<file path="config.mk">
export PLATFORM = ihp-sg13g2
export DESIGN_NAME = btn_mode_ctrl
export DESIGN_NICKNAME = d
export VERILOG_FILES = /design/src/rtl/led_ctrl_pkg.sv /design/src/rtl/btn_debounce.sv /design/src/rtl/btn_mode_ctrl.sv
export SDC_FILE = /design/constraint.sdc
export NUM_CORES = 1
export LEC_CHECK = 0
export BUFFER_PORTS_ARGS = -buffer_cell sg13g2_buf_2
export CORE_MARGIN = 25
export CORE_UTILIZATION = 35
export CTS_CLUSTER_SIZE = 7
export DETAILED_ROUTE_END_ITERATION = 12
export GPL_TIMING_DRIVEN = 1
export PLACE_DENSITY_LB_ADDON = 0.15
export SLEW_MARGIN = 25
export SYNTH_ARGS = -nofsm -noshare
export SYNTH_HDL_FRONTEND = slang
export SYNTH_SLANG_ARGS = --single-unit
</file>
<file path="constraint.sdc">
create_clock -name clk -period 2 [get_ports clk]
set_input_delay 0.1 -clock clk [delete_from_list [all_inputs] [get_ports clk]]
set_output_delay 0.1 -clock clk [all_outputs]
set_load 0.03 [all_outputs]
</file>
<file path="src/rtl/led_ctrl_pkg.sv">
// Shared types and helpers for the button-driven LED blink controller.
// Holds the blink mode encoding and the per-mode tick half-period.
package led_ctrl_pkg;

  typedef enum logic [1:0] {
    MODE_OFF  = 2'b00,
    MODE_SLOW = 2'b01,
    MODE_MED  = 2'b10,
    MODE_FAST = 2'b11
  } mode_e;

  function automatic int unsigned half_period(
    input int unsigned clk_hz,
    input mode_e       m
  );
    int unsigned h;
    case (m)
      MODE_SLOW: h = clk_hz / 2;
      MODE_MED:  h = clk_hz / 4;
      MODE_FAST: h = clk_hz / 8;
      default:   h = 1;
    endcase
    // very slow clocks can divide down to zero
    if (h == 0) h = 1;
    return h;
  endfunction

endpackage

</file>
<file path="src/rtl/btn_debounce.sv">
// Push-button synchronizer, debouncer and rising-edge detector.
// level follows btn_raw only after DEBOUNCE_CYCLES stable cycles.
module btn_debounce
  import led_ctrl_pkg::*;
#(
  parameter int DEBOUNCE_CYCLES = 1_000_000
) (
  input  logic clk,
  input  logic rst,
  input  logic btn_raw,
  output logic level,
  output logic rise
);

  localparam int CW =
    (DEBOUNCE_CYCLES > 1) ? $clog2(DEBOUNCE_CYCLES) : 1;
  localparam logic [CW-1:0] CNT_MAX = CW'(DEBOUNCE_CYCLES - 1);

  logic          sync1_q, sync1_d;
  logic          sync2_q, sync2_d;
  logic          level_q, level_d;
  logic          rise_q, rise_d;
  logic [CW-1:0] cnt_q, cnt_d;

  always_comb begin
    sync1_d = btn_raw;
    sync2_d = sync1_q;
    level_d = level_q;
    rise_d  = 1'b0;
    cnt_d   = '0;
    if (sync2_q != level_q) begin
      if (cnt_q == CNT_MAX) begin
        level_d = sync2_q;
        rise_d  = sync2_q;
      end else begin
        cnt_d = cnt_q + 1'b1;
      end
    end
  end

  always_ff @(posedge clk) begin
    if (rst) begin
      sync1_q <= 1'b0;
      sync2_q <= 1'b0;
      level_q <= 1'b0;
      rise_q  <= 1'b0;
      cnt_q   <= '0;
    end else begin
      sync1_q <= sync1_d;
      sync2_q <= sync2_d;
      level_q <= level_d;
      rise_q  <= rise_d;
      cnt_q   <= cnt_d;
    end
  end

  assign level = level_q;
  assign rise  = rise_q;

endmodule

</file>
<file path="src/rtl/btn_mode_ctrl.sv">
// Blink-mode controller: each debounced press steps OFF/SLOW/MED/FAST,
// and a per-mode divider emits a registered tick every half-period.
module btn_mode_ctrl
  import led_ctrl_pkg::*;
#(
  parameter int CLK_HZ          = 50_000_000,
  parameter int DEBOUNCE_CYCLES = 1_000_000
) (
  input  logic       clk,
  input  logic       rst,
  input  logic       btn_raw,
  output logic [1:0] mode,
  output logic       blink_en,
  output logic       tick,
  output logic       press
);

  localparam int HMAX = (CLK_HZ / 2 > 1) ? CLK_HZ / 2 : 1;
  localparam int TW   = (HMAX > 1) ? $clog2(HMAX) : 1;

  logic          level;
  logic          rise;
  mode_e         mode_q, mode_d;
  logic [TW-1:0] cnt_q, cnt_d;
  logic [TW-1:0] half_m1;
  logic          tick_q, tick_d;

  btn_debounce #(
    .DEBOUNCE_CYCLES(DEBOUNCE_CYCLES)
  ) u_deb (
    .clk    (clk),
    .rst    (rst),
    .btn_raw(btn_raw),
    .level  (level),
    .rise   (rise)
  );

  // rise is only ever set together with an accepted high level
  assign press = rise & level;

  always_comb begin
    mode_d = mode_q;
    if (press) begin
      unique case (mode_q)
        MODE_OFF:  mode_d = MODE_SLOW;
        MODE_SLOW: mode_d = MODE_MED;
        MODE_MED:  mode_d = MODE_FAST;
        MODE_FAST: mode_d = MODE_OFF;
      endcase
    end
  end

  always_comb begin
    half_m1 = TW'(half_period(CLK_HZ, mode_q) - 1);
    cnt_d   = '0;
    tick_d  = 1'b0;
    if (press || mode_q == MODE_OFF) begin
      cnt_d = '0;
    end else if (cnt_q == half_m1) begin
      cnt_d  = '0;
      tick_d = 1'b1;
    end else begin
      cnt_d = cnt_q + 1'b1;
    end
  end

  always_ff @(posedge clk) begin
    if (rst) begin
      mode_q <= MODE_OFF;
      cnt_q  <= '0;
      tick_q <= 1'b0;
    end else begin
      mode_q <= mode_d;
      cnt_q  <= cnt_d;
      tick_q <= tick_d;
    end
  end

  assign mode     = mode_q;
  assign blink_en = (mode_q != MODE_OFF);
  assign tick     = tick_q;

endmodule

</file>
==> flow_metrics.env, run 1 <==
export IMPL_drc=0
export IMPL_synth_ff_latch_count=52
export IMPL_power_per_cell_area_mw_per_mm2=331.5
export IMPL_worst_endpoint_required_ns=2.11
export IMPL_drv_fanout=0
export IMPL_setup_viol=0
export IMPL_totalWireLength_um=7255
export IMPL_worst_slew_margin_rel_pct=86.26
export IMPL_numCtsBuffers=9
export IMPL_clk_path_buf_depth=2
export IMPL_global_route_wire_length_before_repair_um=12090
export IMPL_cp_start_kind="flop"
export IMPL_globalRoute_totalOverflow=0
export IMPL_status="finished clean"
export IMPL_synthDominantCellAreaShare_pct=50.58
export IMPL_die_width_um=170.0
export IMPL_share_of_synthesized_area_occupied_by_flip_flops_and_latches_pct=50.58
export IMPL_vias=1975
export IMPL_worstSkewPairLatency_ns=0.23
export IMPL_tap_cells=0
export IMPL_clock_skew_final_ns=0.008851
export IMPL_tightest_slew_ns=0.3445
export IMPL_setup_reg_to_reg_worst_slack_ns=0.55
export IMPL_num_io_pins=8
export IMPL_max_stage_delay_cell_worst_path="sg13g2_and4_1"
export IMPL_fin_tns_setup_ns=0
export IMPL_power_leakage_nw=538.4
export IMPL_timing_critical_path_to_type="flop"
export IMPL_drive_gt1_share_pct=5.000
export IMPL_initial_core_util_pct=35.96
export IMPL_grt_max_degree=9
export IMPL_fin_util_pct=39.33
export IMPL_drt_first_iter_violations=74
export IMPL_max_cap_violations=0
export IMPL_grt_pass1_vias=2088
export IMPL_syn_area_per_cell_um2=17.25
export IMPL_netlist_instances=292
export IMPL_htreeDepth=3
export IMPL_fillers=912
export IMPL_synth_area_leaders="sg13g2_dfrbpq_1 (51%), sg13g2_xnor2_1 (8.6%), sg13g2_nor2_1 (6.1%)"
export IMPL_timing_final_crit_share_pct=72.33
export IMPL_gp_congestion=0.4728
export IMPL_crit_chain="and4_1 -> nand4_1 -> a221oi_1 -> and4_2 -> buf_1 -> nor3_1"
export IMPL_min_delay_path_class="in2reg"
export IMPL_dp_hpwl_um=5320
export IMPL_syn_to_final_growth_pct=9.366
export IMPL_firstDrtPassIters=4
export IMPL_clock_tree_root_cell="sg13g2_buf_4"
export IMPL_arrival_time_at_the_worst_endpoint_ns=1.55
export IMPL_coreArea_mm2=0.01401
export IMPL_synth_warnings=1
export IMPL_critical_path_max_stage_delay_ns=0.28
export IMPL_max_vdd_ir_drop_mv=4.877
export IMPL_fmax_mhz=691.3
export IMPL_top_ff_cell_synth="sg13g2_dfrbpq_1"
export IMPL_synth_cell_area_mm2=0.005037
export IMPL_kind_of_critical_path="reg2reg"
export IMPL_min_period_ns=1.447
export IMPL_avgRoutedWirePerCell_um=20.15
export IMPL_rsz_0062_raised_after_global_routing="no"
export IMPL_final_max_slew_violation_count=0
export IMPL_vertical_extent_of_the_die_um=170.0
export IMPL_layout_common_cells="sg13g2_dfrbpq_1 (52), sg13g2_tiehi (52), sg13g2_nor2_1 (42)"
export IMPL_clkTransAtPathRegs_ns=0.05
export IMPL_port_buffer_count=7
export IMPL_tritoncts_clock_tree="done"
export IMPL_cts_sinks=52
export IMPL_synth_area_leader_cell="sg13g2_dfrbpq_1"
export IMPL_hold_violations=0
export IMPL_design_final_nets=361
export IMPL_postRouteAntennaNets=0
export IMPL_core_rowCount=31
export IMPL_fp_dieArea_mm2=0.02889
export IMPL_antenna_cells_inserted=0
export IMPL_antenna_found_initial=0
export IMPL_groute_usage_overall_pct=3.656
export IMPL_netlist_cell_type_count=29
export IMPL_worst_path_max_fanout=8
export IMPL_detail_route_vias_per_cell=5.486
cell usage after synthesis, types with 4 or more instances:
master	count
sg13g2_nand2_1	23
sg13g2_buf_8	6
sg13g2_and2_1	8
sg13g2_inv_1	9
sg13g2_dfrbpq_1	52
sg13g2_nor3_1	31
sg13g2_nor2b_1	7
sg13g2_nor4_1	9
sg13g2_nand3_1	9
sg13g2_and4_1	9
sg13g2_nor2_1	42
sg13g2_xor2_1	17
sg13g2_nand4_1	9
sg13g2_xnor2_1	30
sg13g2_nand2b_1	4
sg13g2_buf_1	6
critical path: cells and delay by family, from the launching register on:
family,cells,cell delay [ns]
flip-flops,1,0.23
AO/OA/AOI/OAI,1,0.17
buffers and inverters,1,0.18
AND/OR/NAND/NOR,4,0.75
final cells by class:
| cell class | count | area (µm²) | area share, % |
|---|---|---|---|
| clock inverter | 4 | 21.77 | 0.3953 |
| inverter | 9 | 48.99 | 0.8893 |
| sequential | 52 | 2547 | 46.25 |
| timing repair buffer | 18 | 152.4 | 2.767 |
| clock buffer | 9 | 130.6 | 2.372 |
| multi-input combinational | 216 | 2230 | 40.48 |
| tie | 52 | 377.4 | 6.851 |
final timing paths:
| path | depth (start not counted) | end | from |
|---|---|---|---|
| hold reg to reg | 1 | u_deb.sync2_q | u_deb.sync1_q |
| hold / removal | 3 | cnt_q[23] | rst |
| setup reg to reg | 6 | cnt_q[6] | cnt_q[2] |
| setup / recovery | 6 | cnt_q[6] | cnt_q[2] |
where the power goes:
group	switching (mW)	internal, mW
sequential	0.000981	1.40
combinational	0.0154	0.00428
clock	0.231	0.172
total	0.247	1.58
sequential cells by signal, summed over array words and instances, names as in the netlist:
register / count
u_deb.rise: 1
u_deb.cnt_q: 20
u_deb.sync1_q: 1
cnt_q: 25
mode: 2
u_deb.sync2_q: 1
u_deb.level: 1
tick: 1
per-stage QoR:
| stage | total power [mW] | hold WS, ns | setup WS (ns) | std cells | cell area (µm²) |
|---|---|---|---|---|---|
| 2_1_floorplan | 1.440 | 0.1901 | 0.6613 | 343 | 5407 |
| 3_3_place_gp | 1.441 | 0.2510 | 0.5522 | 346 | 5340 |
| 3_5_place_dp | 1.442 | 0.2539 | 0.5400 | 346 | 5340 |
| 4_1_cts | 1.855 | 0.1419 | 0.5382 | 360 | 5509 |
| 5_1_grt | 1.896 | 0.1481 | 0.4133 | 360 | 5509 |
| 6_report | 1.826 | 0.1592 | 0.5535 | 360 | 5509 |
cells by family after synthesis:
group | after synthesis | synth area share [%]
AO/OA/AOI/OAI | 7 | 1.512
XOR/XNOR | 47 | 13.54
buffers and inverters | 23 | 5.007
flip-flops | 52 | 50.58
other | 1 | 0.1441
AND/OR/NAND/NOR | 162 | 29.21
layer usage:
layer / vias up / GRT usage (%) / wire length, µm
Metal5: - / 0 / 0
Metal4: 0 / 0 / 75
Metal3: 10 / 6.026 / 3221
Metal2: 860 / 8.911 / 3958
Metal1: 1105 / - / -
timing repair:
action                                 4_1_cts  5_1_grt
setup buffers                                0        0
resized for setup                            0        0
endpoints found under the hold margin        1        0
hold buffers                                 1        0
Note: power is estimated with default switching activity, not from simulation.
==> run 2, diff against run 1 <==
--- a/config.mk
+++ b/config.mk
@@ -5,6 +5,7 @@
 export SDC_FILE = /design/constraint.sdc
 export NUM_CORES = 1
 export LEC_CHECK = 0
+export ABC_AREA = 1
 export BUFFER_PORTS_ARGS = -buffer_cell sg13g2_buf_2
 export CORE_MARGIN = 25
 export CORE_UTILIZATION = 35
==> constraint.sdc (replaced) <==
create_clock -name clk -period 1.3 [get_ports clk]
set_input_delay 0.065 -clock clk [delete_from_list [all_inputs] [get_ports clk]]
set_output_delay 0.065 -clock clk [all_outputs]
set_load 0.03 [all_outputs]
==> flow_metrics.env, run 2 <==
export IMPL_status="finished, violations left"
export IMPL_violations_in_the_final_reports="setup timing"
export IMPL_syn_to_final_growth_pct=35.33
export IMPL_port_buffer_count=7
export IMPL_use_metal4_pct=0
export IMPL_crit_path_frequent_cell="sg13g2_nor3_2"
export IMPL_vias=2218
export IMPL_power_leakage_nw=436.6
export IMPL_coreArea_mm2=0.01295
export IMPL_regMostFlops="cnt_q"
export IMPL_gp_congestion=0.4384
export IMPL_globalRoute_totalOverflow=0
export IMPL_drt_first_iter_violations=104
export IMPL_vertical_extent_of_the_die_um=165.0
export IMPL_dp_area_mm2=0.005530
export IMPL_global_route_wire_length_before_repair_um=12910
export IMPL_setup_slack_ns=-0.2442
export IMPL_total_power_mw=2.815
export IMPL_drc=0
export IMPL_fmax_mhz=647.6
export IMPL_grt_pass1_vias=2341
export IMPL_largest_register_ff_count=25
export IMPL_yosys_top_cells_count="sg13g2_nor2_1 (58), sg13g2_dfrbpq_1 (52), sg13g2_inv_1 (49)"
export IMPL_max_cap_violations=0
export IMPL_num_io_pins=8
export IMPL_worstSkewPairLatency_ns=0.23
export IMPL_clock_tree_root_cell="sg13g2_buf_4"
export IMPL_numCtsBuffers=9
export IMPL_fillers=811
export IMPL_antenna_found_initial=0
export IMPL_syn_area_per_cell_um2=15.07
export IMPL_grt_max_degree=9
export IMPL_synth_area_leader_cell="sg13g2_dfrbpq_1"
export IMPL_totalWireLength_um=7800
export IMPL_groute_usage_overall_pct=4.136
export IMPL_hold_depth=1
export IMPL_clkTransAtPathRegs_ns=0.05
export IMPL_arrival_time_at_the_worst_endpoint_ns=1.65
export IMPL_fp_dieArea_mm2=0.02722
export IMPL_rsz_0062_raised_after_global_routing="yes"
export IMPL_hold_violations=0
export IMPL_timing_critical_path_to_type="flop"
export IMPL_clk_path_buf_depth=2
export IMPL_final_cell_area_mm2=0.006261
export IMPL_critical_path_max_stage_delay_ns=0.20
export IMPL_firstDrtPassIters=4
export IMPL_tap_cells=0
export IMPL_setup_viol=31
export IMPL_antenna_cells_inserted=0
export IMPL_core_rowCount=30
export IMPL_initial_core_util_pct=35.71
export IMPL_worst_hold_slack_ns=0.2655
export IMPL_synth_area_leaders="sg13g2_dfrbpq_1 (55%), sg13g2_nor2_1 (9.1%), sg13g2_nor3_1 (7.6%)"
export IMPL_synth_warnings=1
export IMPL_kind_of_critical_path="reg2reg"
export IMPL_yosysMostFrequentCell="sg13g2_nor2_1"
export IMPL_crit_chain="inv_1 -> nor3_2 -> nand4_1 -> nor3_2 -> nand3_1 -> nor3_2 -> nand3_1 -> nor3_2 -> buf_8 -> nand2_2 -> nand2_1 -> nor2b_1"
export IMPL_max_stage_delay_cell_worst_path="sg13g2_dfrbpq_1"
export IMPL_reg2regPathDepth=12
export IMPL_detail_route_vias_per_cell=4.760
export IMPL_grtUsagemetal2_pct=10.12
export IMPL_share_of_synthesized_area_occupied_by_flip_flops_and_latches_pct=55.06
export IMPL_timing_final_crit_share_pct=118.8
export IMPL_netlist_cell_type_count=23
export IMPL_worst_endpoint_required_ns=1.41
export IMPL_drive_gt1_share_pct=19.53
export IMPL_layout_common_cells="sg13g2_buf_1 (72), sg13g2_nor2_1 (52), sg13g2_tiehi (52)"
export IMPL_cp_start_kind="flop"
export IMPL_drv_fanout=0
export IMPL_worst_path_max_fanout=5
export IMPL_layout_cells_most_common="sg13g2_buf_1"
export IMPL_netlist_instances=307
export IMPL_power_per_cell_area_mw_per_mm2=449.5
export IMPL_clock_skew_final_ns=0.007509
export IMPL_multiInputGateArea_mm2=0.001981
export IMPL_final_max_slew_violation_count=0
export IMPL_synth_cell_area_mm2=0.004627
export IMPL_grt_busiest_layer="Metal2"
export IMPL_setup_reg_to_reg_worst_slack_ns=-0.24
export IMPL_tightest_slew_ns=0.1876
export IMPL_layout_area_seq_mm2=0.002560
export IMPL_max_vdd_ir_drop_mv=11.21
export IMPL_avgRoutedWirePerCell_um=16.74
export IMPL_die_width_um=165.0
export IMPL_dp_hpwl_um=5610
export IMPL_tritoncts_clock_tree="done"
export IMPL_worst_slew_margin_rel_pct=92.52
export IMPL_min_delay_path_class="reg2reg"
export IMPL_htreeDepth=3
export IMPL_dp_worst_setup_slack_ns=-0.2416
export IMPL_synthDominantCellAreaShare_pct=55.06
export IMPL_grt_use_metal3_pct=6.793
export IMPL_cts_sinks=52
export IMPL_top_ff_cell_synth="sg13g2_dfrbpq_1"
export IMPL_postRouteAntennaNets=0
export IMPL_design_final_nets=467
export IMPL_synth_ff_latch_count=52
export IMPL_min_period_ns=1.544
-- run 2: cell count changes in the layout (fill, tap and decap cells not counted), sizes merged, moves of 6 or more --
cell	before	now
and4	10	0
and2	8	2
nor3	32	47
a21oi	1	7
nor2	42	58
nand2	23	33
buf	26	105
inv	13	54
o21ai	3	10
xor2	17	1
xnor2	30	1
-- run 2: layer usage --
| layer | up-vias | wire length [µm] | part of all wire [%] |
|---|---|---|---|
| Metal5 | - | 0 | 0 |
| Metal4 | 0 | 29 | 0.37 |
| Metal3 | 12 | 3450 | 44 |
| Metal2 | 904 | 4320 | 55 |
| Metal1 | 1302 | - | - |
-- run 2: repair_timing --
| item | 4_1_cts | 5_1_grt |
|---|---|---|
| gates resized for setup | 23 | 42 |
| endpoints found under the setup margin | 31 | 48 |
| hold buffers | 3 | 0 |
| pin swaps | 5 | 12 |
| hold endpoints to repair | 2 | 0 |
| setup buffers | 26 | 13 |
-- run 2: per-stage QoR --
stage,std cells,setup TNS (ns),util (%)
floorplan,358,-2.935,-
global placement,426,-3.067,42.69
detailed placement,426,-2.922,42.69
CTS,467,-2.986,46.43
global route,466,-7.675,48.33
finish,466,-3.137,48.33
-- run 2: final timing paths --
check,from,endpoint
worst max-delay path,cnt_q[3],cnt_q[22]
worst min-delay path,u_deb.sync1_q,u_deb.sync2_q
worst max register to register,cnt_q[3],cnt_q[22]
worst min register to register,u_deb.sync1_q,u_deb.sync2_q
-- run 2: final cells by class --
| cell class | count | area share (%) |
|---|---|---|
| sequential | 52 | 40.89 |
| multi-input combinational | 200 | 31.64 |
| timing repair buffer | 99 | 14.46 |
| tie | 52 | 6.027 |
| inverter | 50 | 4.549 |
| clock buffer | 9 | 2.086 |
| clock inverter | 4 | 0.3477 |
-- run 2: kinds of logic (layout without fill, tap and decap cells) --
group / Yosys count / after routing / synth area share, %
compound gates: 18 / 18 / 3.568
xor+xnor: 2 / 2 / 0.6275
buf+inv: 54 / 162 / 6.549
flops: 52 / 52 / 55.06
other cells: 1 / 52 / 0.1569
simple gates: 180 / 180 / 34.04
-- run 2: power by group --
group,switching (mW),internal (mW)
Sequential,0.000812,2.16
Combinational,0.0255,0.0126
Clock,0.352,0.265
Total,0.378,2.44
-- run 2: critical path, delay by kind of cell, from the launching register on --
family	cells	cell delay [ns]
AND/OR/NAND/NOR	10	1.07
flip-flops	1	0.20
buffers and inverters	2	0.15
==> run 3, diff against run 2 <==
--- a/config.mk
+++ b/config.mk
@@ -12,7 +12,6 @@
 export CTS_CLUSTER_SIZE = 7
 export DETAILED_ROUTE_END_ITERATION = 12
 export GPL_TIMING_DRIVEN = 1
-export PLACE_DENSITY_LB_ADDON = 0.15
 export SLEW_MARGIN = 25
 export SYNTH_ARGS = -nofsm -noshare
 export SYNTH_HDL_FRONTEND = slang
==> constraint.sdc (replaced) <==
create_clock -name clk -period 1.3 [get_ports clk]
set_input_delay 0.065 -clock clk [delete_from_list [all_inputs] [get_ports clk]]
set_output_delay 0.065 -clock clk [all_outputs]
set_load 0.005 [all_outputs]
==> flow_metrics.env, run 3 (synthesis results as in run 2) <==
export IMPL_syn_to_final_growth_pct=30.86
export IMPL_dp_hpwl_um=5791
export IMPL_worstSkewPairLatency_ns=0.24
export IMPL_numCtsBuffers=9
export IMPL_coreArea_mm2=0.01295
export IMPL_design_final_nets=457
export IMPL_crit_path_frequent_cell="sg13g2_nor3_2"
export IMPL_global_route_wire_length_before_repair_um=13020
export IMPL_fillers=798
export IMPL_setup_viol=32
export IMPL_worst_slew_margin_rel_pct=90.62
export IMPL_tap_cells=0
export IMPL_detail_route_vias_per_cell=5.077
export IMPL_drt_first_iter_violations=136
export IMPL_clock_skew_final_ns=0.002818
export IMPL_regMostFlops="cnt_q"
export IMPL_tightest_slew_ns=0.2353
export IMPL_min_delay_worst_endpoint="u_deb.sync2_q"
export IMPL_layout_common_cells="sg13g2_buf_1 (61), sg13g2_tiehi (52), sg13g2_nor2_1 (50)"
export IMPL_hold_depth=1
export IMPL_wl_metal4_um=212
export IMPL_dp_area_mm2=0.005458
export IMPL_antenna_found_initial=0
export IMPL_routedLengthmetal2_um=4328
export IMPL_crit_reg2reg_capture="cnt_q[23]"
export IMPL_rsz_0062_raised_after_global_routing="yes"
export IMPL_avgRoutedWirePerCell_um=17.24
export IMPL_total_power_mw=2.802
export IMPL_largest_register_ff_count=25
export IMPL_globalRoute_totalOverflow=0
export IMPL_worst_endpoint_required_ns=1.43
export IMPL_cts_sinks=52
export IMPL_worst_path_max_fanout=5
export IMPL_reg2regPathDepth=12
export IMPL_hold_violations=0
export IMPL_drc=0
export IMPL_drv_fanout=0
export IMPL_vertical_extent_of_the_die_um=165.0
export IMPL_arrival_time_at_the_worst_endpoint_ns=1.64
export IMPL_max_stage_delay_cell_worst_path="sg13g2_dfrbpq_2"
export IMPL_crit_chain="nand2_2 -> nor3_2 -> nand4_1 -> nor3_2 -> nand3_1 -> nor3_2 -> nand3_1 -> buf_4 -> nor3_2 -> inv_1 -> o21ai_1 -> nor2_1"
export IMPL_num_io_pins=8
export IMPL_antenna_cells_inserted=0
export IMPL_setup_reg_to_reg_worst_slack_ns=-0.22
export IMPL_min_from="u_deb.sync1_q"
export IMPL_grt_max_degree=9
export IMPL_violations_in_the_final_reports="setup timing"
export IMPL_setup_slack_ns=-0.2155
export IMPL_postRouteAntennaNets=0
export IMPL_grt_pass1_vias=2332
export IMPL_timing_final_crit_share_pct=116.6
export IMPL_port_buffer_count=7
export IMPL_min_period_ns=1.516
export IMPL_tritoncts_clock_tree="done"
export IMPL_fp_dieArea_mm2=0.02722
export IMPL_clkTransAtPathRegs_ns=0.05
export IMPL_kind_of_critical_path="reg2reg"
export IMPL_vias=2315
export IMPL_drive_gt1_share_pct=17.54
export IMPL_timing_critical_path_to_type="flop"
export IMPL_initial_core_util_pct=35.71
export IMPL_power_leakage_nw=449.7
export IMPL_clk_path_buf_depth=2
export IMPL_groute_usage_overall_pct=4.221
export IMPL_clock_tree_root_cell="sg13g2_buf_4"
export IMPL_max_cap_violations=0
export IMPL_layout_cells_most_common="sg13g2_buf_1"
export IMPL_final_cell_area_mm2=0.006055
export IMPL_multiInputGateArea_mm2=0.001889
export IMPL_die_width_um=165.0
export IMPL_gp_congestion=0.4515
export IMPL_totalWireLength_um=7861
export IMPL_htreeDepth=3
export IMPL_power_per_cell_area_mw_per_mm2=462.9
export IMPL_max_vdd_ir_drop_mv=4.496
export IMPL_fmax_mhz=659.8
export IMPL_status="finished, violations left"
export IMPL_dr_wl_metal3_um=3278
export IMPL_worstReg2RegStart="cnt_q[1]"
export IMPL_worst_hold_slack_ns=0.2738
export IMPL_firstDrtPassIters=4
export IMPL_core_rowCount=30
export IMPL_min_delay_path_class="reg2reg"
export IMPL_layout_area_seq_mm2=0.002556
export IMPL_critical_path_max_stage_delay_ns=0.20
export IMPL_final_max_slew_violation_count=0
export IMPL_cp_start_kind="flop"
run 3: changes by cell type in the layout (fill, tap and decap cells not counted), sizes merged:
cell,previous run,this run
buf,105,95
run 3: cell type report:
cell class,instances,share of cell area [%]
Clock buffer,9,2.158
Clock inverter,4,0.3596
Inverter,50,4.735
Multi-Input combinational cell,200,31.20
Sequential cell,52,42.22
Tie cell,52,6.233
Timing Repair Buffer,89,13.10
run 3: worst max-delay path: cells and delay by family (launching register included):
family                 cells  cell delay (ns)
AND/OR/NAND/NOR            9             0.91
flip-flops                 1             0.20
buffers and inverters      2             0.18
AO/OA/AOI/OAI              1             0.10
run 3: worst max-delay path by stage:
stage               cells after the start         to      from  slack [ns]
floorplan                              11  cnt_q[23]  cnt_q[1]       -0.33
global placement                       12  cnt_q[22]  cnt_q[1]       -0.17
detailed placement                     12  cnt_q[22]  cnt_q[1]       -0.19
CTS                                    12  cnt_q[22]  cnt_q[1]       -0.20
global route                           12  cnt_q[22]  cnt_q[1]       -0.36
finish                                 12  cnt_q[23]  cnt_q[1]       -0.22
run 3: timing repair:
action | CTS | global route
setup endpoints to repair | 31 | 47
pin swaps | 4 | 16
gates resized for setup | 18 | 33
setup buffers | 18 | 14
hold endpoints to repair | 2 | 0
hold buffers | 3 | 0
run 3: per-stage QoR:
step | std cells | setup slack, ns | util (%) | setup TNS [ns]
floorplan | 358 | -0.3258 | - | -2.935
global placement | 417 | -0.1657 | 42.13 | -2.387
detailed placement | 417 | -0.1861 | 42.13 | -2.968
CTS | 449 | -0.1969 | 45.13 | -1.983
global route | 456 | -0.3642 | 46.74 | -7.954
finish | 456 | -0.2155 | 46.74 | -3.832
run 3: report_power, final:
group / total [mW] / switching [mW] / internal [mW]
Sequential: 2.16 / 0.000952 / 2.16
Combinational: 0.0365 / 0.0256 / 0.0108
Clock: 0.606 / 0.341 / 0.264
run 3: per-layer routing:
metal / vias up / GRT usage [%] / part of all wire (%)
Metal5: - / 0 / 0.52
Metal4: 4 / 0 / 2.7
Metal3: 48 / 6.479 / 42
Metal2: 984 / 10.91 / 55
Metal1: 1279 / - / -
